[src/rtl/fetch_queue_if.sv]
// fetch_queue_if: fetch-to-decode queue handshake bundle
interface fetch_queue_if;
  logic        in_valid;
  logic [31:0] in_pc;
  logic [31:0] in_instr;
  logic        in_ready;
  logic        out_valid;
  logic [31:0] out_pc;
  logic [31:0] out_instr;
  logic        out_exc;
  logic        out_ready;
  logic        flush;
  logic [2:0]  count;
  modport master (
    output in_valid, in_pc, in_instr, out_ready, flush,
    input  in_ready, out_valid, out_pc, out_instr, out_exc, count
  );
  modport slave (
    input  in_valid, in_pc, in_instr, out_ready, flush,
    output in_ready, out_valid, out_pc, out_instr, out_exc, count
  );
endinterface

[src/rtl/fetch_queue.sv]
// fetch_queue: circular fetch buffer that tags bad fetch addresses, with flush and no bypass
module fetch_queue #(
  parameter int unsigned DEPTH    = 2,
  parameter logic [31:0] PC_BASE  = 32'h0000_3000,
  parameter logic [31:0] PC_LIMIT = 32'h0000_6ffc
) (
  input logic          clk,
  input logic          reset,
  fetch_queue_if.slave q
);
  localparam int unsigned PW = $clog2(DEPTH);
  localparam logic [PW-1:0] LAST = PW'(DEPTH - 1);
  localparam logic [2:0] FULL = 3'(DEPTH);
  typedef struct packed {
    logic [31:0] pc;
    logic [31:0] instr;
    logic        exc;
  } entry_t;
  entry_t        mem_q [DEPTH];
  entry_t        head;
  entry_t        new_entry;
  logic [PW-1:0] rd_ptr_q, rd_ptr_d, wr_ptr_q, wr_ptr_d;
  logic [2:0]    count_q, count_d;
  logic          push, pop, bad_pc;
  function automatic logic [PW-1:0] inc(input logic [PW-1:0] p);
    return p == LAST ? '0 : p + 1'b1;
  endfunction
  assign q.in_ready  = count_q < FULL;
  assign q.out_valid = count_q != 3'd0;
  assign q.count     = count_q;
  assign q.out_pc    = head.pc;
  assign q.out_instr = head.instr;
  assign q.out_exc   = head.exc;
  always_comb begin
    bad_pc    = (|q.in_pc[1:0]) || q.in_pc < PC_BASE || q.in_pc > PC_LIMIT;
    new_entry = '{pc: q.in_pc, instr: bad_pc ? 32'h0 : q.in_instr, exc: bad_pc};
    push      = q.in_valid && q.in_ready && !q.flush;
    pop       = q.out_valid && q.out_ready && !q.flush;
    wr_ptr_d  = q.flush ? '0 : push ? inc(wr_ptr_q) : wr_ptr_q;
    rd_ptr_d  = q.flush ? '0 : pop ? inc(rd_ptr_q) : rd_ptr_q;
    count_d   = q.flush ? 3'd0 : count_q + {2'b0, push} - {2'b0, pop};
    head      = q.out_valid ? mem_q[rd_ptr_q] : '0;
  end
  always_ff @(posedge clk) begin
    if (reset) begin
      rd_ptr_q <= '0;
      wr_ptr_q <= '0;
      count_q  <= 3'd0;
    end else begin
      rd_ptr_q <= rd_ptr_d;
      wr_ptr_q <= wr_ptr_d;
      count_q  <= count_d;
    end
  end
  always_ff @(posedge clk) begin
    if (push && !reset) mem_q[wr_ptr_q] <= new_entry;
  end
endmodule

[src/flat_wrapper.sv]
// flat-port wrapper written by rule: the top's interface ports become plain ports
module fetch_queue_flat 
#(
  parameter int unsigned DEPTH    = 2,
  parameter logic [31:0] PC_BASE  = 32'h0000_3000,
  parameter logic [31:0] PC_LIMIT = 32'h0000_6ffc
)
  (clk, reset, q_in_valid, q_in_pc, q_in_instr, q_out_ready, q_flush, q_in_ready, q_out_valid, q_out_pc, q_out_instr, q_out_exc, q_count);
  fetch_queue_if q_i ();
  input logic clk;
  input logic reset;
  input wire logic [$bits(q_i.in_valid)-1:0] q_in_valid;
  input wire logic [$bits(q_i.in_pc)-1:0] q_in_pc;
  input wire logic [$bits(q_i.in_instr)-1:0] q_in_instr;
  input wire logic [$bits(q_i.out_ready)-1:0] q_out_ready;
  input wire logic [$bits(q_i.flush)-1:0] q_flush;
  output wire logic [$bits(q_i.in_ready)-1:0] q_in_ready;
  output wire logic [$bits(q_i.out_valid)-1:0] q_out_valid;
  output wire logic [$bits(q_i.out_pc)-1:0] q_out_pc;
  output wire logic [$bits(q_i.out_instr)-1:0] q_out_instr;
  output wire logic [$bits(q_i.out_exc)-1:0] q_out_exc;
  output wire logic [$bits(q_i.count)-1:0] q_count;
  assign q_i.in_valid = q_in_valid;
  assign q_i.in_pc = q_in_pc;
  assign q_i.in_instr = q_in_instr;
  assign q_i.out_ready = q_out_ready;
  assign q_i.flush = q_flush;
  assign q_in_ready = q_i.in_ready;
  assign q_out_valid = q_i.out_valid;
  assign q_out_pc = q_i.out_pc;
  assign q_out_instr = q_i.out_instr;
  assign q_out_exc = q_i.out_exc;
  assign q_count = q_i.count;
  fetch_queue #(.DEPTH(DEPTH), .PC_BASE(PC_BASE), .PC_LIMIT(PC_LIMIT)) u_core (.clk(clk), .reset(reset), .q(q_i));
endmodule
[config.mk]
export PLATFORM = ihp-sg13g2
export DESIGN_NAME = fetch_queue_flat
export DESIGN_NICKNAME = d
export VERILOG_FILES = /design/src/rtl/fetch_queue_if.sv /design/src/rtl/fetch_queue.sv /design/src/flat_wrapper.sv
export SDC_FILE = /design/constraint.sdc
export NUM_CORES = 1
export LEC_CHECK = 0
export BUFFER_PORTS_ARGS = -buffer_cell sg13g2_buf_2
export CAP_MARGIN = 20
export CORE_ASPECT_RATIO = 0.9
export CORE_MARGIN = 22
export CORE_UTILIZATION = 51
export DETAILED_ROUTE_END_ITERATION = 7
export PLACE_DENSITY_LB_ADDON = 0.12
export SKIP_CTS_REPAIR_TIMING = 1
export SLEW_MARGIN = 20
export SYNTH_ARGS = -nofsm -noshare
export SYNTH_HDL_FRONTEND = slang
export SYNTH_SLANG_ARGS = --single-unit
[constraint.sdc]
create_clock -name clk -period 1 [get_ports clk]
set_clock_uncertainty 0.05 [all_clocks]
set_input_delay 0.1 -clock clk [delete_from_list [all_inputs] [get_ports clk]]
set_output_delay 0.1 -clock clk [all_outputs]
set_load 0.01 [all_outputs]
Word-level counts from Yosys, hierarchy flattened --
Memory sizes are Yosys's and may differ from the RTL's. A register that Yosys moved wholly into a read port is not among the register bits. Index checks and enable logic that the tools add are counted.
Operators by class: $add $sub $neg 4, multipliers 0, div/mod/pow operators 0, order comparisons 3, eq/ne operators 0, shifts and indexed selects 0, multiplexer cells 8, bitwise gates (word level) 0, reduce and logical (&&, ||, !) cells 12
Operator list (count):
- 65-bit two-way mux | 1
- 32-bit by 15-bit > comparator with 1-bit output, second input constant | 1
- 32-bit by 14-bit less-than comparator with 1-bit output, second input constant | 1
- 32-bit two-way mux | 1
- 1-bit two-way mux | 6
- 1-bit logical AND | 5
- 2-bit OR reduction | 2
- 3-bit by 1-bit adder with 3-bit output | 1
- 3-bit by 2-bit less-than comparator with 1-bit output, second input constant | 1
- 3-bit nonzero test | 1
- 3-bit by 1-bit subtractor with 3-bit output | 1
- 1-bit adder, second input constant | 2
- 1-bit zero test | 2
- 1-bit logical OR | 2
Word-level totals: bits in registers 5, bits in latches 0, memory bits (writable) 130, ROM bits 0, input port bits 69, output and inout port bits 70, word-level logic and storage cells 31, memories kept 1
Memories:
- u_core.mem_q | depth 2, width 65, rd ports 1, clocked after memory_dff 1, wr ports 1, RTL line fetch_queue.sv:19 | entry_t mem_q [DEPTH];

Longest topological paths before layout --
Gate-level depths: netlist of the first run.
depth in word-level cells 6, gate-level depth with buffers 8, gate-level depth less buffers 6

Worst setup path after synthesis of the first run --
OpenSTA, ideal clock, no wires.
kind register -> register, start register u_core.count_q[2] (netlist: u_core.q.count[2]), end memory u_core.mem_q[0][35] (netlist bit), setup time 122 ps, arrival 917 ps, required time 828 ps, path slack -89 ps, stages on the path, launching flop included 7, path buffers 3, clock period less this slack 1089 ps, cell sequence dfrbpq_1 -> or2_1 -> buf_4 -> nor4_2 -> buf_4 -> buf_4 -> mux2_1
Between the ends: word-level cells in the longest chain between the ends 6
RTL lines:
- from (decl) | RTL line fetch_queue.sv:23 | logic [2:0] count_q, count_d;
- from (signal assigned) | RTL line fetch_queue.sv:52 | count_q <= count_d;
- 3-bit by 2-bit less-than comparator with 1-bit output | RTL line fetch_queue.sv:28 | assign q.in_ready = count_q < FULL;
- 1-bit logical AND (2 in series) | RTL line fetch_queue.sv:37 | push = q.in_valid && q.in_ready && !q.flush;
- 1-bit logical AND | RTL line fetch_queue.sv:56 | if (push && !reset) mem_q[wr_ptr_q] <= new_entry;
- 1-bit two-way mux | RTL line fetch_queue.sv:56
- 1-bit two-way mux (implied by the code) | RTL line fetch_queue.sv:56
- to (decl) | RTL line fetch_queue.sv:19
Every way passes these cells.

Worst setup path in the final report of the first run --
start register u_core.count_q[1] (netlist: u_core.q.count[1]), end output q_out_instr[30]
Between the ends: word-level cells in the longest chain between the ends 2
RTL lines:
- 3-bit nonzero test | RTL line fetch_queue.sv:29 | assign q.out_valid = count_q != 3'd0;
- 65-bit two-way mux | RTL line fetch_queue.sv:42 | head = q.out_valid ? mem_q[rd_ptr_q] : '0;
- to (decl) | RTL line flat_wrapper.sv:20 | output wire logic [$bits(q_i.out_instr)-1:0] q_out_instr;
Every way passes these cells.

==> flow_summary.html, run 1 <==
<table>
<tr><th>Metric</th><th>Value</th></tr>
<tr><th colspan="2">Status</th></tr>
<tr><td>Run status</td><td>finished, violations left</td></tr>
<tr><td>Failing checks</td><td>hold timing, fanout limit, setup timing</td></tr>
<tr><th colspan="2">Min path</th></tr>
<tr><td>Kind of path behind the tightest hold check</td><td>in -&gt; reg</td></tr>
<tr><td>Cells on Worst Hold Path</td><td>4</td></tr>
<tr><th colspan="2">Die</th></tr>
<tr><td>Floorplan row count</td><td>38</td></tr>
<tr><td>Num ports</td><td>around 140</td></tr>
<tr><td>Die Footprint</td><td>between 30,000 and 40,000 um^2</td></tr>
<tr><td>Core Area</td><td>23,500 um^2</td></tr>
<tr><td>Number of tap cells inserted</td><td>0</td></tr>
<tr><td>Die outline height</td><td>191 um</td></tr>
<tr><td>Initial standard-cell utilization of the core</td><td>0.524</td></tr>
<tr><td>Horizontal extent of the die</td><td>roughly 210 um</td></tr>
<tr><th colspan="2">Finish</th></tr>
<tr><td>Antenna Diode Count</td><td>0</td></tr>
<tr><td>Fraction of final layout cells sized beyond drive strength 1</td><td>0.258</td></tr>
<tr><td>Finished layout cell area</td><td>about 19,000 um^2</td></tr>
<tr><td>Layout area overhead</td><td>52.2%</td></tr>
<tr><td>Final core utilization</td><td>0.797</td></tr>
<tr><td>Number of nets at the end of the flow</td><td>around 1,200</td></tr>
<tr><td>Filler instances</td><td>between 900 and 1,000</td></tr>
<tr><th colspan="2">Yosys</th></tr>
<tr><td>Dominant synthesized flop cell</td><td>dfrbpq_1</td></tr>
<tr><td>Combinational family with the most area after synthesis</td><td>simple AND/OR/NAND/NOR gates</td></tr>
<tr><td>Top cells by count, synth</td><td>nand2_1, dfrbpq_1, a21oi_1</td></tr>
<tr><td>Share of synthesized area spent on multiplexers</td><td>0.0972</td></tr>
<tr><td>Most used standard cell by instance count after synthesis</td><td>nand2_1</td></tr>
<tr><td>Part of the Yosys area used for sequential elements</td><td>0.541</td></tr>
<tr><td>Share of synthesized cell area in and, or, nand and nor gates</td><td>0.186</td></tr>
<tr><td>Yosys warns</td><td>1</td></tr>
<tr><td>Post-synthesis cell area</td><td>approximately 12,000 um^2</td></tr>
<tr><td>Netlist cell types</td><td>25</td></tr>
<tr><td>Cell taking the most area after synthesis</td><td>dfrbpq_1</td></tr>
<tr><td>Synthesized-area fraction occupied by xor and xnor cells</td><td>0.00471</td></tr>
<tr><td>Avg Synthesized Cell Area</td><td>roughly 18 um^2</td></tr>
<tr><td>Area share of the largest cell type after synthesis</td><td>0.541</td></tr>
<tr><td>Cells after Synth</td><td>just under 700</td></tr>
<tr><td>Register bit count reported by yosys</td><td>between 100 and 150</td></tr>
<tr><td>Synth top area cells</td><td>dfrbpq_1, nand2_1, mux2_1</td></tr>
<tr><td>Compound-Gate Fraction of Synth Area</td><td>0.0983</td></tr>
<tr><th colspan="2">STA</th></tr>
<tr><td>Number of pins exceeding their max-slew limit in the final report</td><td>0</td></tr>
<tr><td>Period utilization</td><td>1.35</td></tr>
<tr><td>Max-Slew Margin vs Limit</td><td>0.905</td></tr>
<tr><td>Highest Clock Rate</td><td>between 0.7 and 0.8 GHz</td></tr>
<tr><td>Number of max-fanout violations in the final report</td><td>1</td></tr>
<tr><td>Final-layout setup total negative slack</td><td>-55.62 ns</td></tr>
<tr><td>Slew at the pin with the worst max-slew slack</td><td>between 0.2 and 0.25 ns</td></tr>
<tr><td>Unrepaired setup endpoints after global routing</td><td>true</td></tr>
<tr><td>Endpoints failing hold</td><td>1</td></tr>
<tr><td>Worst hold slack</td><td>-0.00352 ns</td></tr>
<tr><td>Setup violators final</td><td>about 200</td></tr>
<tr><td>Final WS setup</td><td>-0.351 ns</td></tr>
<tr><td>Fin crit period</td><td>~1.4 ns</td></tr>
<tr><th colspan="2">CTS</th></tr>
<tr><td>Root Buffer</td><td>buf_8</td></tr>
<tr><td>Number of sinks on the clock net</td><td>approximately 140</td></tr>
<tr><td>CTS max path bufs</td><td>3</td></tr>
<tr><td>Register clock-pin slew on the reported worst setup and hold paths</td><td>0.03 ns</td></tr>
<tr><td>TritonCTS clock tree</td><td>done</td></tr>
<tr><td>Cts bufs inserted</td><td>49</td></tr>
<tr><td>H-Tree Level Count</td><td>5</td></tr>
<tr><td>Source-to-sink clock delay at the later pin of the worst-skew pair</td><td>around 0.36 ns</td></tr>
<tr><th colspan="2">Power</th></tr>
<tr><td>Leak</td><td>between 400 and 500 nW</td></tr>
<tr><td>Peak supply drop</td><td>around 11,000 uV</td></tr>
<tr><td>Pwr Density</td><td>around 870 nW/um^2</td></tr>
<tr><th colspan="2">Worst setup path</th></tr>
<tr><td>Type of the worst setup path</td><td>reg -&gt; out</td></tr>
<tr><td>Crit Path Max Fanout</td><td>7</td></tr>
<tr><td>Worst path required time</td><td>approximately 0.85 ns</td></tr>
<tr><td>Endpoint type of the worst setup path</td><td>output pin</td></tr>
<tr><td>Data arrival, critical path</td><td>approximately 1.2 ns</td></tr>
<tr><td>Worst R2R Path Depth</td><td>9</td></tr>
<tr><td>Critical Path Start Type</td><td>register</td></tr>
<tr><th colspan="2">Global routing</th></tr>
<tr><td>Initial antenna violation count</td><td>0</td></tr>
<tr><td>Largest net degree at the start of global routing</td><td>17</td></tr>
<tr><td>Combined global-route utilization of all metal layers</td><td>0.0901</td></tr>
<tr><td>Congestion Overflow GR</td><td>0</td></tr>
<tr><td>Wire length of the first global-routing pass</td><td>41,000 um</td></tr>
<tr><td>Via count of the first global-routing pass</td><td>approximately 6,100</td></tr>
<tr><th colspan="2">Placement</th></tr>
<tr><td>Post-place instance area</td><td>between 15,000 and 20,000 um^2</td></tr>
<tr><td>DP Wirelength</td><td>a little over 20,000 um</td></tr>
<tr><td>Final weighted congestion of routability-driven global placement</td><td>about 0.52</td></tr>
<tr><td>Place WS</td><td>-0.287 ns</td></tr>
<tr><td>I/O Buffers</td><td>138</td></tr>
<tr><th colspan="2">Routing</th></tr>
<tr><td>Average routed wire per standard cell</td><td>about 25 um</td></tr>
<tr><td>Detail Route Antenna Nets</td><td>0</td></tr>
<tr><td>First-pass iteration count of the detailed router</td><td>4</td></tr>
<tr><td>Sum of routed wire length over all layers</td><td>29,100 um</td></tr>
<tr><td>Vias/cell</td><td>around 5.2</td></tr>
<tr><td>First DRT Iteration DRCs</td><td>323</td></tr>
<tr><td>DRC</td><td>0</td></tr>
<tr><td>Vias</td><td>about 6,200</td></tr>
<tr><th colspan="2">Run</th></tr>
<tr><td>Number of maximum-capacitance constraint violations</td><td>0</td></tr>
</table>
==> cell families after synthesis <==
group | count (synthesis)
compound gates | 133
xor+xnor | 4
buf+inv | 58
flops | 136
mux | 66
other cells | 1
simple gates | 285
==> layer usage <==
metal   routed length (um)  up-vias  GRT usage
Metal5                   0        -          0
Metal4                 583        0   0.000783
Metal3               11500      125      0.137
Metal2               17100     2810      0.233
Metal1                   -     3243          -
==> registers in the layout, summed over array words and instances, names as in the netlist, named ones only <==
name and flops:
u_core.mem_q 130, u_core.q.count 3, u_core.wr_ptr_q 1, u_core.rd_ptr_q 1
==> placed cells by master (no fill, tap or decap) <==
cell and instances:
nor4_2 4, dlygate4sd3_1 67, nand2_2 2, nor2_1 4, xor2_1 2, buf_4 24
or2_2 1, inv_4 1, nor2_2 1, o21ai_1 64, nor2b_1 2, nand2b_1 67
buf_1 70, and3_1 2, inv_1 11, a21o_1 1, nand4_1 3, dfrbpq_1 133
buf_8 74, tiehi 136, nand2_1 195, buf_2 156, a21oi_1 51, dfrbpq_2 3
nor4_1 2, a21oi_2 17, mux2_1 66, nor3_1 1, or2_1 1, xnor2_1 2
buf_16 23
==> cell type report <==
type,count,area (um^2),share of cell area
clock buffers,49,1500,0.0803
tie cells,136,987,0.0527
repair buffers,365,4650,0.248
inverters,4,27.2,0.00145
flip-flops and latches,136,6670,0.356
multi-input cells,488,4860,0.259
clock inverters,8,43.5,0.00232
==> final timing paths <==
path	from	end	slack (ns)
setup / recovery	u_core.q.count[1]$_SDFF_PP0_	q_out_instr[30]	-0.35
hold / removal	q_in_valid	u_core.q.count[1]$_SDFF_PP0_	-0.004
hold reg to reg	u_core.mem_q[0][28]$_DFFE_PP_	u_core.mem_q[0][28]$_DFFE_PP_	0.23
setup reg to reg	u_core.q.count[1]$_SDFF_PP0_	u_core.mem_q[1][61]$_DFFE_PP_	-0.34
==> worst max-delay path, stage by stage (launching register included) <==
cell	delay [ns]
dfrbpq_2	0.18
or2_2	0.15
nor2_2	0.08
buf_2	0.11
buf_8	0.10
buf_8	0.07
a21oi_1	0.05
buf_2	0.11
==> report_power, final <==
part	switching, mW	total [mW]	internal [mW]
registers	0.205	8.29	8.09
clock network	2.02	6.77	4.76
logic	0.498	1.26	0.766
==> per-stage QoR <==
| stage | power, mW | std cells |
|---|---|---|
| floorplan | 8.88 | 818 |
| global placement | 9.26 | 1040 |
| detailed placement | 9.31 | 1041 |
| CTS | 16.1 | 1098 |
| global route | 16.8 | 1186 |
| finish | 16.3 | 1186 |
Power figures use the tool's default switching activity.
==> run 2: changes to the inputs <==
--- a/config.mk
+++ b/config.mk
@@ -8,7 +8,7 @@
 export BUFFER_PORTS_ARGS = -buffer_cell sg13g2_buf_2
 export CAP_MARGIN = 20
 export CORE_ASPECT_RATIO = 0.9
-export CORE_MARGIN = 22
+export CORE_MARGIN = 20
 export CORE_UTILIZATION = 51
 export DETAILED_ROUTE_END_ITERATION = 7
 export PLACE_DENSITY_LB_ADDON = 0.12
==> run 2 against run 1 <==
Compared with the run above: largest cell class unchanged; count of clock-buffer cells in the layout unchanged; critical endpoint is now q_out_instr[8]; first-iteration DRC count up 4.0%; register-to-register slack better by 0.10 ns; sequential share of layout area up 0.19 points; combinational power about the same; global-route usage about the same; largest power group unchanged; highest routed layer is now Metal5; routed wire length down 4.9%; total power down 0.48%; critical path depth unchanged; clock power down 0.7%; the flow finishes with violations (fanout limit, setup timing).
==> flow_summary.html, run 2 (synthesis gave the netlist of run 1 again) <==
<table>
<tr><th>Metric</th><th>Value</th></tr>
<tr><th colspan="2">Routing</th></tr>
<tr><td>First-pass iteration count of the detailed router</td><td>4 (unchanged)</td></tr>
<tr><td>Average routed wire per standard cell</td><td>23.8 um (-3.3%)</td></tr>
<tr><td>Detail Route Antenna Nets</td><td>0 (unchanged)</td></tr>
<tr><td>First DRT Iteration DRCs</td><td>336 (+4.0%)</td></tr>
<tr><td>DRC</td><td>0 (unchanged)</td></tr>
<tr><td>Sum of routed wire length over all layers</td><td>27,700 um (-4.9%)</td></tr>
<tr><td>Vias/cell</td><td>5.13 (-1.6%)</td></tr>
<tr><td>Vias</td><td>5,976 (-3.3%)</td></tr>
<tr><th colspan="2">Finish</th></tr>
<tr><td>Most flop-heavy register</td><td>u_core.mem_q</td></tr>
<tr><td>Leading cell types in the layout, fill and taps excluded</td><td>nand2_1, buf_2, tiehi</td></tr>
<tr><td>Finished layout cell area</td><td>18,600 um^2 (-0.53%)</td></tr>
<tr><td>Layout area overhead</td><td>51.3%</td></tr>
<tr><td>Number of non-filler instances in the completed layout</td><td>1,166 (-1.7%)</td></tr>
<tr><td>Number of nets at the end of the flow</td><td>1,229 (-1.6%)</td></tr>
<tr><td>Max FFs per register</td><td>130 (unchanged)</td></tr>
<tr><td>Fraction of final layout cells sized beyond drive strength 1</td><td>0.269 (+0.0113)</td></tr>
<tr><td>Antenna Diode Count</td><td>0 (unchanged)</td></tr>
<tr><td>Most frequent standard cell in the layout excluding fill and tap cells</td><td>nand2_1</td></tr>
<tr><th colspan="2">CTS</th></tr>
<tr><td>H-Tree Level Count</td><td>5 (unchanged)</td></tr>
<tr><td>Cts bufs inserted</td><td>49 (unchanged)</td></tr>
<tr><td>Source-to-sink clock delay at the later pin of the worst-skew pair</td><td>0.36 ns (about the same)</td></tr>
<tr><td>Number of sinks on the clock net</td><td>136 (unchanged)</td></tr>
<tr><td>CTS max path bufs</td><td>3 (unchanged)</td></tr>
<tr><td>Register clock-pin slew on the reported worst setup and hold paths</td><td>0.02 ns (about the same)</td></tr>
<tr><td>TritonCTS clock tree</td><td>done</td></tr>
<tr><td>Root Buffer</td><td>buf_8</td></tr>
<tr><th colspan="2">Worst setup path</th></tr>
<tr><td>Ordered list of cells on the worst path</td><td>or2_2 -&gt; nor2_2 -&gt; buf_8 -&gt; buf_16 -&gt; buf_8 -&gt; a21oi_2 -&gt; buf_2</td></tr>
<tr><td>CP max-delay cell</td><td>dfrbpq_2</td></tr>
<tr><td>R2r endpoint</td><td>u_core.mem_q[1][20]$_DFFE_PP_</td></tr>
<tr><td>R2R Setup Slk</td><td>-0.24 ns (+0.10 ns)</td></tr>
<tr><td>Critical Path Most Common Cell</td><td>buf_8</td></tr>
<tr><td>Critical Path Start Type</td><td>register</td></tr>
<tr><td>Source of the worst register-to-register timing path</td><td>u_core.q.count[1]$_SDFF_PP0_</td></tr>
<tr><td>Worst path required time</td><td>0.85 ns (about the same)</td></tr>
<tr><td>Endpoint type of the worst setup path</td><td>output pin</td></tr>
<tr><td>Worst R2R Path Depth</td><td>8 (-1)</td></tr>
<tr><td>Type of the worst setup path</td><td>reg -&gt; out</td></tr>
<tr><td>Crit path largest cell delay</td><td>0.18 ns (about the same)</td></tr>
<tr><td>Crit Path Max Fanout</td><td>8 (+1)</td></tr>
<tr><td>Data arrival, critical path</td><td>1.21 ns (about the same)</td></tr>
<tr><th colspan="2">Global routing</th></tr>
<tr><td>Congestion Overflow GR</td><td>0 (unchanged)</td></tr>
<tr><td>Wire length of the first global-routing pass</td><td>40,200 um (-2.0%)</td></tr>
<tr><td>Via count of the first global-routing pass</td><td>6,094 (+0.66%)</td></tr>
<tr><td>Largest net degree at the start of global routing</td><td>17 (unchanged)</td></tr>
<tr><td>Initial antenna violation count</td><td>0 (unchanged)</td></tr>
<tr><td>Combined global-route utilization of all metal layers</td><td>0.0897 (-0.000329)</td></tr>
<tr><th colspan="2">Min path</th></tr>
<tr><td>Cells on Worst Hold Path</td><td>5 (+1)</td></tr>
<tr><td>Hold path startpoint</td><td>q_in_valid</td></tr>
<tr><td>Kind of path behind the tightest hold check</td><td>in -&gt; reg</td></tr>
<tr><td>Hold-critical path endpoint</td><td>u_core.wr_ptr_q$_SDFFE_PP0P_</td></tr>
<tr><th colspan="2">STA</th></tr>
<tr><td>Setup violators final</td><td>199 (-1.0%)</td></tr>
<tr><td>Slew at the pin with the worst max-slew slack</td><td>0.235 ns (-0.00202 ns)</td></tr>
<tr><td>Worst hold slack</td><td>0.0469 ns (+0.0505 ns)</td></tr>
<tr><td>Highest Clock Rate</td><td>0.736 GHz (-0.52%)</td></tr>
<tr><td>Max-Slew Margin vs Limit</td><td>0.906 (about the same)</td></tr>
<tr><td>Fin crit period</td><td>1.36 ns (+0.00711 ns)</td></tr>
<tr><td>Final WS setup</td><td>-0.358 ns (-0.00711 ns)</td></tr>
<tr><td>Period utilization</td><td>1.36 (+0.00711)</td></tr>
<tr><td>Number of pins exceeding their max-slew limit in the final report</td><td>0 (unchanged)</td></tr>
<tr><td>Number of max-fanout violations in the final report</td><td>1 (unchanged)</td></tr>
<tr><td>Endpoints failing hold</td><td>0 (-1)</td></tr>
<tr><td>Unrepaired setup endpoints after global routing</td><td>true</td></tr>
<tr><th colspan="2">Placement</th></tr>
<tr><td>DP Wirelength</td><td>19,600 um (-5.3%)</td></tr>
<tr><td>Final weighted congestion of routability-driven global placement</td><td>0.522 (+0.62%)</td></tr>
<tr><td>Number of cells after detailed placement</td><td>1,029 (-1.2%)</td></tr>
<tr><td>I/O Buffers</td><td>138 (unchanged)</td></tr>
<tr><td>Post-place instance area</td><td>15,300 um^2 (-1.1%)</td></tr>
<tr><th colspan="2">Power</th></tr>
<tr><td>Peak supply drop</td><td>12,900 uV (+14%)</td></tr>
<tr><td>Pwr Density</td><td>872 nW/um^2 (about the same)</td></tr>
<tr><td>Leak</td><td>482 nW (+1.4%)</td></tr>
<tr><td>Post-layout total power</td><td>16.3 mW (-0.48%)</td></tr>
<tr><th colspan="2">Die</th></tr>
<tr><td>Num ports</td><td>139 (unchanged)</td></tr>
<tr><td>Die outline height</td><td>187 um (-2.1%)</td></tr>
<tr><td>Initial standard-cell utilization of the core</td><td>0.525 (+0.00154)</td></tr>
<tr><td>Horizontal extent of the die</td><td>204 um (-1.9%)</td></tr>
<tr><td>Number of tap cells inserted</td><td>0 (unchanged)</td></tr>
<tr><td>Core Area</td><td>23,400 um^2 (-0.29%)</td></tr>
<tr><td>Floorplan row count</td><td>38 (unchanged)</td></tr>
<tr><td>Die Footprint</td><td>38,200 um^2 (-4.0%)</td></tr>
<tr><th colspan="2">Status</th></tr>
<tr><td>Failing checks</td><td>fanout limit, setup timing</td></tr>
<tr><td>Run status</td><td>finished, violations left</td></tr>
<tr><th colspan="2">Run</th></tr>
<tr><td>Number of maximum-capacitance constraint violations</td><td>0 (unchanged)</td></tr>
</table>
[run 2: worst max-delay path, delay by kind of cell, from the launching register on]
kind | cells | cell delay (ns)
flops | 1 | 0.18
simple gates | 2 | 0.26
compound gates | 1 | 0.04
buf+inv | 4 | 0.38
[run 2: area by class of cell]
| cell class | count | area [um^2] |
|---|---|---|
| sequential | 136 | 6670 |
| timing repair buffer | 345 | 4450 |
| clock inverter | 8 | 43.5 |
| inverter | 4 | 27.2 |
| tie | 136 | 987 |
| multi-input combinational | 488 | 4950 |
| fill | 891 | 4800 |
| clock buffer | 49 | 1500 |
[run 2: power by group]
part	internal (mW)	switching (mW)	total [mW]
combinational	0.760	0.487	1.25
clock	4.76	1.97	6.72
sequential	8.09	0.194	8.28
total	13.6	2.65	16.3
[run 2: how the worst max path moves through the flow]
stage                                    end                    startpoint
6_report                      q_out_instr[8]  u_core.q.count[1]$_SDFF_PP0_
5_1_grt                      q_out_instr[16]  u_core.q.count[1]$_SDFF_PP0_
4_1_cts                         q_out_pc[15]  u_core.q.count[2]$_SDFF_PP0_
3_5_place_dp   u_core.mem_q[0][16]$_DFFE_PP_                   q_in_pc[28]
3_3_place_gp   u_core.mem_q[0][30]$_DFFE_PP_                   q_in_pc[28]
2_1_floorplan   u_core.mem_q[1][0]$_DFFE_PP_  u_core.q.count[2]$_SDFF_PP0_
[run 2: stage by stage]
step	TNS [ns]	util	setup WS, ns
2_1_floorplan	-2.02	-	-0.0325
3_3_place_gp	-24.54	0.651	-0.203
3_5_place_dp	-27.34	0.651	-0.253
4_1_cts	-50.28	0.717	-0.567
5_1_grt	-56.00	0.795	-0.438
6_report	-43.39	0.795	-0.358
[run 2: routing by layer]
metal / up-vias / routed length (um) / global-route usage
Metal5: - / 16 / 0
Metal1: 3200 / - / -
Metal4: 2 / 583 / 0
Metal2: 2672 / 15700 / 0.222
Metal3: 102 / 11400 / 0.145
==> run 3: changes to the inputs <==
--- a/config.mk
+++ b/config.mk
@@ -9,10 +9,9 @@
 export CAP_MARGIN = 20
 export CORE_ASPECT_RATIO = 0.9
 export CORE_MARGIN = 20
-export CORE_UTILIZATION = 51
+export CORE_UTILIZATION = 46
 export DETAILED_ROUTE_END_ITERATION = 7
 export PLACE_DENSITY_LB_ADDON = 0.12
-export SKIP_CTS_REPAIR_TIMING = 1
 export SLEW_MARGIN = 20
 export SYNTH_ARGS = -nofsm -noshare
 export SYNTH_HDL_FRONTEND = slang
==> run 3 against run 2 <==
Compared with the run above: the flow still finishes with violations (fanout limit, setup timing); maximum frequency grew 1.6%; global-route usage shrank 0.19 points; final area grew 0.49%; sequential share of layout area shrank 0.17 points; final cell count grew 0.34%; non-clock buffer count grew 4; clock power is essentially flat; critical path depth shrank 1; critical path type unchanged; largest cell class unchanged.
==> flow_summary.html, run 3 (synthesis gave the netlist of run 1 again) <==
<table>
<tr><th>Metric</th><th>Value</th></tr>
<tr><th colspan="2">STA</th></tr>
<tr><td>Setup violators final</td><td>200 (+0.50%)</td></tr>
<tr><td>Slew at the pin with the worst max-slew slack</td><td>0.251 ns (+0.0152 ns)</td></tr>
<tr><td>Period utilization</td><td>1.34 (-0.0209)</td></tr>
<tr><td>Highest Clock Rate</td><td>0.748 GHz (+1.6%)</td></tr>
<tr><td>Final WS setup</td><td>-0.337 ns (+0.0209 ns)</td></tr>
<tr><td>Endpoints failing hold</td><td>0 (unchanged)</td></tr>
<tr><td>Unrepaired setup endpoints after global routing</td><td>true</td></tr>
<tr><td>Number of pins exceeding their max-slew limit in the final report</td><td>0 (unchanged)</td></tr>
<tr><td>Fin crit period</td><td>1.34 ns (-0.0209 ns)</td></tr>
<tr><td>Number of max-fanout violations in the final report</td><td>1 (unchanged)</td></tr>
<tr><td>Max-Slew Margin vs Limit</td><td>0.900 (-0.00608)</td></tr>
<tr><th colspan="2">Global routing</th></tr>
<tr><td>Congestion Overflow GR</td><td>0 (unchanged)</td></tr>
<tr><td>Initial antenna violation count</td><td>0 (unchanged)</td></tr>
<tr><td>Largest net degree at the start of global routing</td><td>17 (unchanged)</td></tr>
<tr><td>Combined global-route utilization of all metal layers</td><td>0.0878 (-0.00191)</td></tr>
<tr><td>Wire length of the first global-routing pass</td><td>42,400 um (+5.6%)</td></tr>
<tr><td>Via count of the first global-routing pass</td><td>6,448 (+5.8%)</td></tr>
<tr><th colspan="2">Finish</th></tr>
<tr><td>Finished layout cell area</td><td>18,700 um^2 (+0.49%)</td></tr>
<tr><td>Fraction of final layout cells sized beyond drive strength 1</td><td>0.289 (+0.0196)</td></tr>
<tr><td>Most flop-heavy register</td><td>u_core.mem_q</td></tr>
<tr><td>Antenna Diode Count</td><td>0 (unchanged)</td></tr>
<tr><td>Footprint of the flip-flops and latches</td><td>6670 um^2 (unchanged)</td></tr>
<tr><td>Max FFs per register</td><td>130 (unchanged)</td></tr>
<tr><td>Layout area overhead</td><td>52.1%</td></tr>
<tr><td>Number of nets at the end of the flow</td><td>1,233 (+0.33%)</td></tr>
<tr><td>Area of combinational cells with multiple inputs</td><td>5010 um^2 (+1.2%)</td></tr>
<tr><td>Leading cell types in the layout, fill and taps excluded</td><td>nand2_1, buf_2, tiehi</td></tr>
<tr><td>Filler instances</td><td>1,149 (+29%)</td></tr>
<tr><td>Most frequent standard cell in the layout excluding fill and tap cells</td><td>nand2_1</td></tr>
<tr><th colspan="2">Worst setup path</th></tr>
<tr><td>Source of the worst register-to-register timing path</td><td>u_core.q.count[2]$_SDFF_PP0_</td></tr>
<tr><td>Worst R2R Path Depth</td><td>7 (-1)</td></tr>
<tr><td>R2R Setup Slk</td><td>-0.25 ns (about the same)</td></tr>
<tr><td>R2r endpoint</td><td>u_core.mem_q[0][13]$_DFFE_PP_</td></tr>
<tr><td>Crit Path Max Fanout</td><td>6 (-2)</td></tr>
<tr><td>Ordered list of cells on the worst path</td><td>or2_2 -&gt; nor2_2 -&gt; buf_8 -&gt; buf_2 -&gt; a21oi_1 -&gt; buf_2</td></tr>
<tr><td>Endpoint type of the worst setup path</td><td>output pin</td></tr>
<tr><td>Critical Path Most Common Cell</td><td>buf_2</td></tr>
<tr><td>Data arrival, critical path</td><td>1.19 ns (-0.02 ns)</td></tr>
<tr><td>Type of the worst setup path</td><td>reg -&gt; out</td></tr>
<tr><td>Worst path required time</td><td>0.85 ns (about the same)</td></tr>
<tr><td>CP max-delay cell</td><td>dfrbpq_2</td></tr>
<tr><td>Crit path largest cell delay</td><td>0.18 ns (about the same)</td></tr>
<tr><td>Critical Path Start Type</td><td>register</td></tr>
<tr><th colspan="2">Power</th></tr>
<tr><td>Portion of total power attributed to the clock network</td><td>0.415 (about the same)</td></tr>
<tr><td>Sw power</td><td>2.68 mW (+1.3%)</td></tr>
<tr><td>Combinational share of power</td><td>0.078 (about the same)</td></tr>
<tr><td>Pwr Density</td><td>870 nW/um^2 (-0.23%)</td></tr>
<tr><td>Pint</td><td>13.6 mW (about the same)</td></tr>
<tr><td>Post-layout total power</td><td>16.3 mW (+0.26%)</td></tr>
<tr><td>Peak supply drop</td><td>51,500 uV (+300%)</td></tr>
<tr><td>Leak</td><td>622 nW (+29%)</td></tr>
<tr><td>Register share of total power</td><td>0.508 (-0.002)</td></tr>
<tr><td>Switch share</td><td>0.164 (+0.00162)</td></tr>
<tr><th colspan="2">Placement</th></tr>
<tr><td>Post-place instance area</td><td>15,300 um^2 (+0.33%)</td></tr>
<tr><td>I/O Buffers</td><td>138 (unchanged)</td></tr>
<tr><td>Final weighted congestion of routability-driven global placement</td><td>0.543 (+4.1%)</td></tr>
<tr><td>DP Wirelength</td><td>20,200 um (+3.1%)</td></tr>
<tr><th colspan="2">Routing</th></tr>
<tr><td>Vias</td><td>5,947 (-0.49%)</td></tr>
<tr><td>DRC</td><td>0 (unchanged)</td></tr>
<tr><td>Metal2 layer wirelength in the final routing</td><td>15,400 um (-2.0%)</td></tr>
<tr><td>First-pass iteration count of the detailed router</td><td>4 (unchanged)</td></tr>
<tr><td>Wire length on Metal3</td><td>11,500 um (+0.74%)</td></tr>
<tr><td>Sum of routed wire length over all layers</td><td>27,300 um (-1.5%)</td></tr>
<tr><td>Average routed wire per standard cell</td><td>23.3 um (-1.9%)</td></tr>
<tr><td>First DRT Iteration DRCs</td><td>202 (-40%)</td></tr>
<tr><td>Detail Route Antenna Nets</td><td>0 (unchanged)</td></tr>
<tr><td>Routed length on Metal4</td><td>386 um (-34%)</td></tr>
<tr><td>Vias/cell</td><td>5.08 (-0.83%)</td></tr>
<tr><th colspan="2">Die</th></tr>
<tr><td>Num ports</td><td>139 (unchanged)</td></tr>
<tr><td>Die Footprint</td><td>41,500 um^2 (+8.6%)</td></tr>
<tr><td>Die outline height</td><td>195 um (+4.2%)</td></tr>
<tr><td>Initial standard-cell utilization of the core</td><td>0.474 (-0.0514)</td></tr>
<tr><td>Core Area</td><td>26,000 um^2 (+11%)</td></tr>
<tr><td>Number of tap cells inserted</td><td>0 (unchanged)</td></tr>
<tr><td>Horizontal extent of the die</td><td>212 um (+4.3%)</td></tr>
<tr><td>Floorplan row count</td><td>40 (+5.3%)</td></tr>
<tr><th colspan="2">Min path</th></tr>
<tr><td>Cells on Worst Hold Path</td><td>5 (unchanged)</td></tr>
<tr><td>Kind of path behind the tightest hold check</td><td>in -&gt; reg</td></tr>
<tr><td>Hold path startpoint</td><td>q_in_valid</td></tr>
<tr><td>Hold-critical path endpoint</td><td>u_core.wr_ptr_q$_SDFFE_PP0P_</td></tr>
<tr><th colspan="2">CTS</th></tr>
<tr><td>Root Buffer</td><td>buf_8</td></tr>
<tr><td>Source-to-sink clock delay at the later pin of the worst-skew pair</td><td>0.37 ns (about the same)</td></tr>
<tr><td>Number of sinks on the clock net</td><td>136 (unchanged)</td></tr>
<tr><td>CTS max path bufs</td><td>3 (unchanged)</td></tr>
<tr><td>TritonCTS clock tree</td><td>done</td></tr>
<tr><td>Cts bufs inserted</td><td>49 (unchanged)</td></tr>
<tr><td>H-Tree Level Count</td><td>5 (unchanged)</td></tr>
<tr><td>Register clock-pin slew on the reported worst setup and hold paths</td><td>0.02 ns (about the same)</td></tr>
<tr><th colspan="2">Run</th></tr>
<tr><td>Number of maximum-capacitance constraint violations</td><td>0 (unchanged)</td></tr>
<tr><th colspan="2">Status</th></tr>
<tr><td>Failing checks</td><td>fanout limit, setup timing</td></tr>
<tr><td>Run status</td><td>finished, violations left</td></tr>
</table>
run 3: per-layer routing:
metal,GRT usage,up-vias,part of all wire
Metal5,0,-,0.00051
Metal4,0.00116,4,0.014
Metal3,0.136,78,0.42
Metal2,0.223,2657,0.56
Metal1,-,3208,-
run 3: worst max-delay path: cells and delay by family (launching register included):
kind | cells | cell delay [ns]
AOI/OAI and AO/OA | 1 | 0.07
buffers and inverters | 3 | 0.33
DFF | 1 | 0.18
and+or+nand+nor | 2 | 0.25
run 3: cell type report:
type,count,share of cell area
Tie cell,136,0.0527
Multi-Input combinational cell,488,0.268
Clock inverter,8,0.00233
Timing Repair Buffer,349,0.239
Clock buffer,49,0.0803
Inverter,4,0.00155
Sequential cell,136,0.356
run 3: how the worst max path moves through the flow:
stage                                             from                      endpoint  slack, ns
after floorplan           u_core.q.count[2]$_SDFF_PP0_  u_core.mem_q[1][0]$_DFFE_PP_      -0.03
after global placement    u_core.q.count[2]$_SDFF_PP0_  u_core.mem_q[0][7]$_DFFE_PP_      -0.26
after detailed placement  u_core.q.count[2]$_SDFF_PP0_  u_core.mem_q[0][7]$_DFFE_PP_      -0.27
after CTS                 u_core.q.count[1]$_SDFF_PP0_                  q_out_pc[19]      -0.36
after global routing      u_core.q.count[2]$_SDFF_PP0_                  q_out_pc[19]      -0.39
final                     u_core.q.count[2]$_SDFF_PP0_                q_out_instr[5]      -0.34
run 3: what timing repair did:
item	in CTS	in global routing
endpoints found under the setup margin	199	201
gates resized for setup	59	40
setup buffers	5	7
hold endpoints to repair	132	0
pin swaps	2	6
hold buffers	66	0
run 3: metrics by stage:
step                      cells  hold slack [ns]  TNS [ns]  setup WS (ns)  utilization
after floorplan             818            0.155     -2.02        -0.0325            -
after global placement     1035            0.223    -28.55         -0.264        0.590
after detailed placement   1035            0.226    -30.03         -0.275        0.590
after CTS                  1163           0.0222    -45.35         -0.356        0.707
after global routing       1170           0.0295    -56.95         -0.394        0.721
final                      1170          0.00907    -44.36         -0.337        0.721
run 3: power by group through the flow:
stage / combinational (mW) / sequential (mW) / clock (mW)
4_1_cts: 1.19 / 8.28 / 6.80
3_5_place_dp: 0.956 / 8.33 / 0
6_report: 1.26 / 8.28 / 6.75
5_1_grt: 1.38 / 8.32 / 7.07
2_1_floorplan: 0.616 / 8.27 / 0
3_3_place_gp: 0.935 / 8.31 / 0
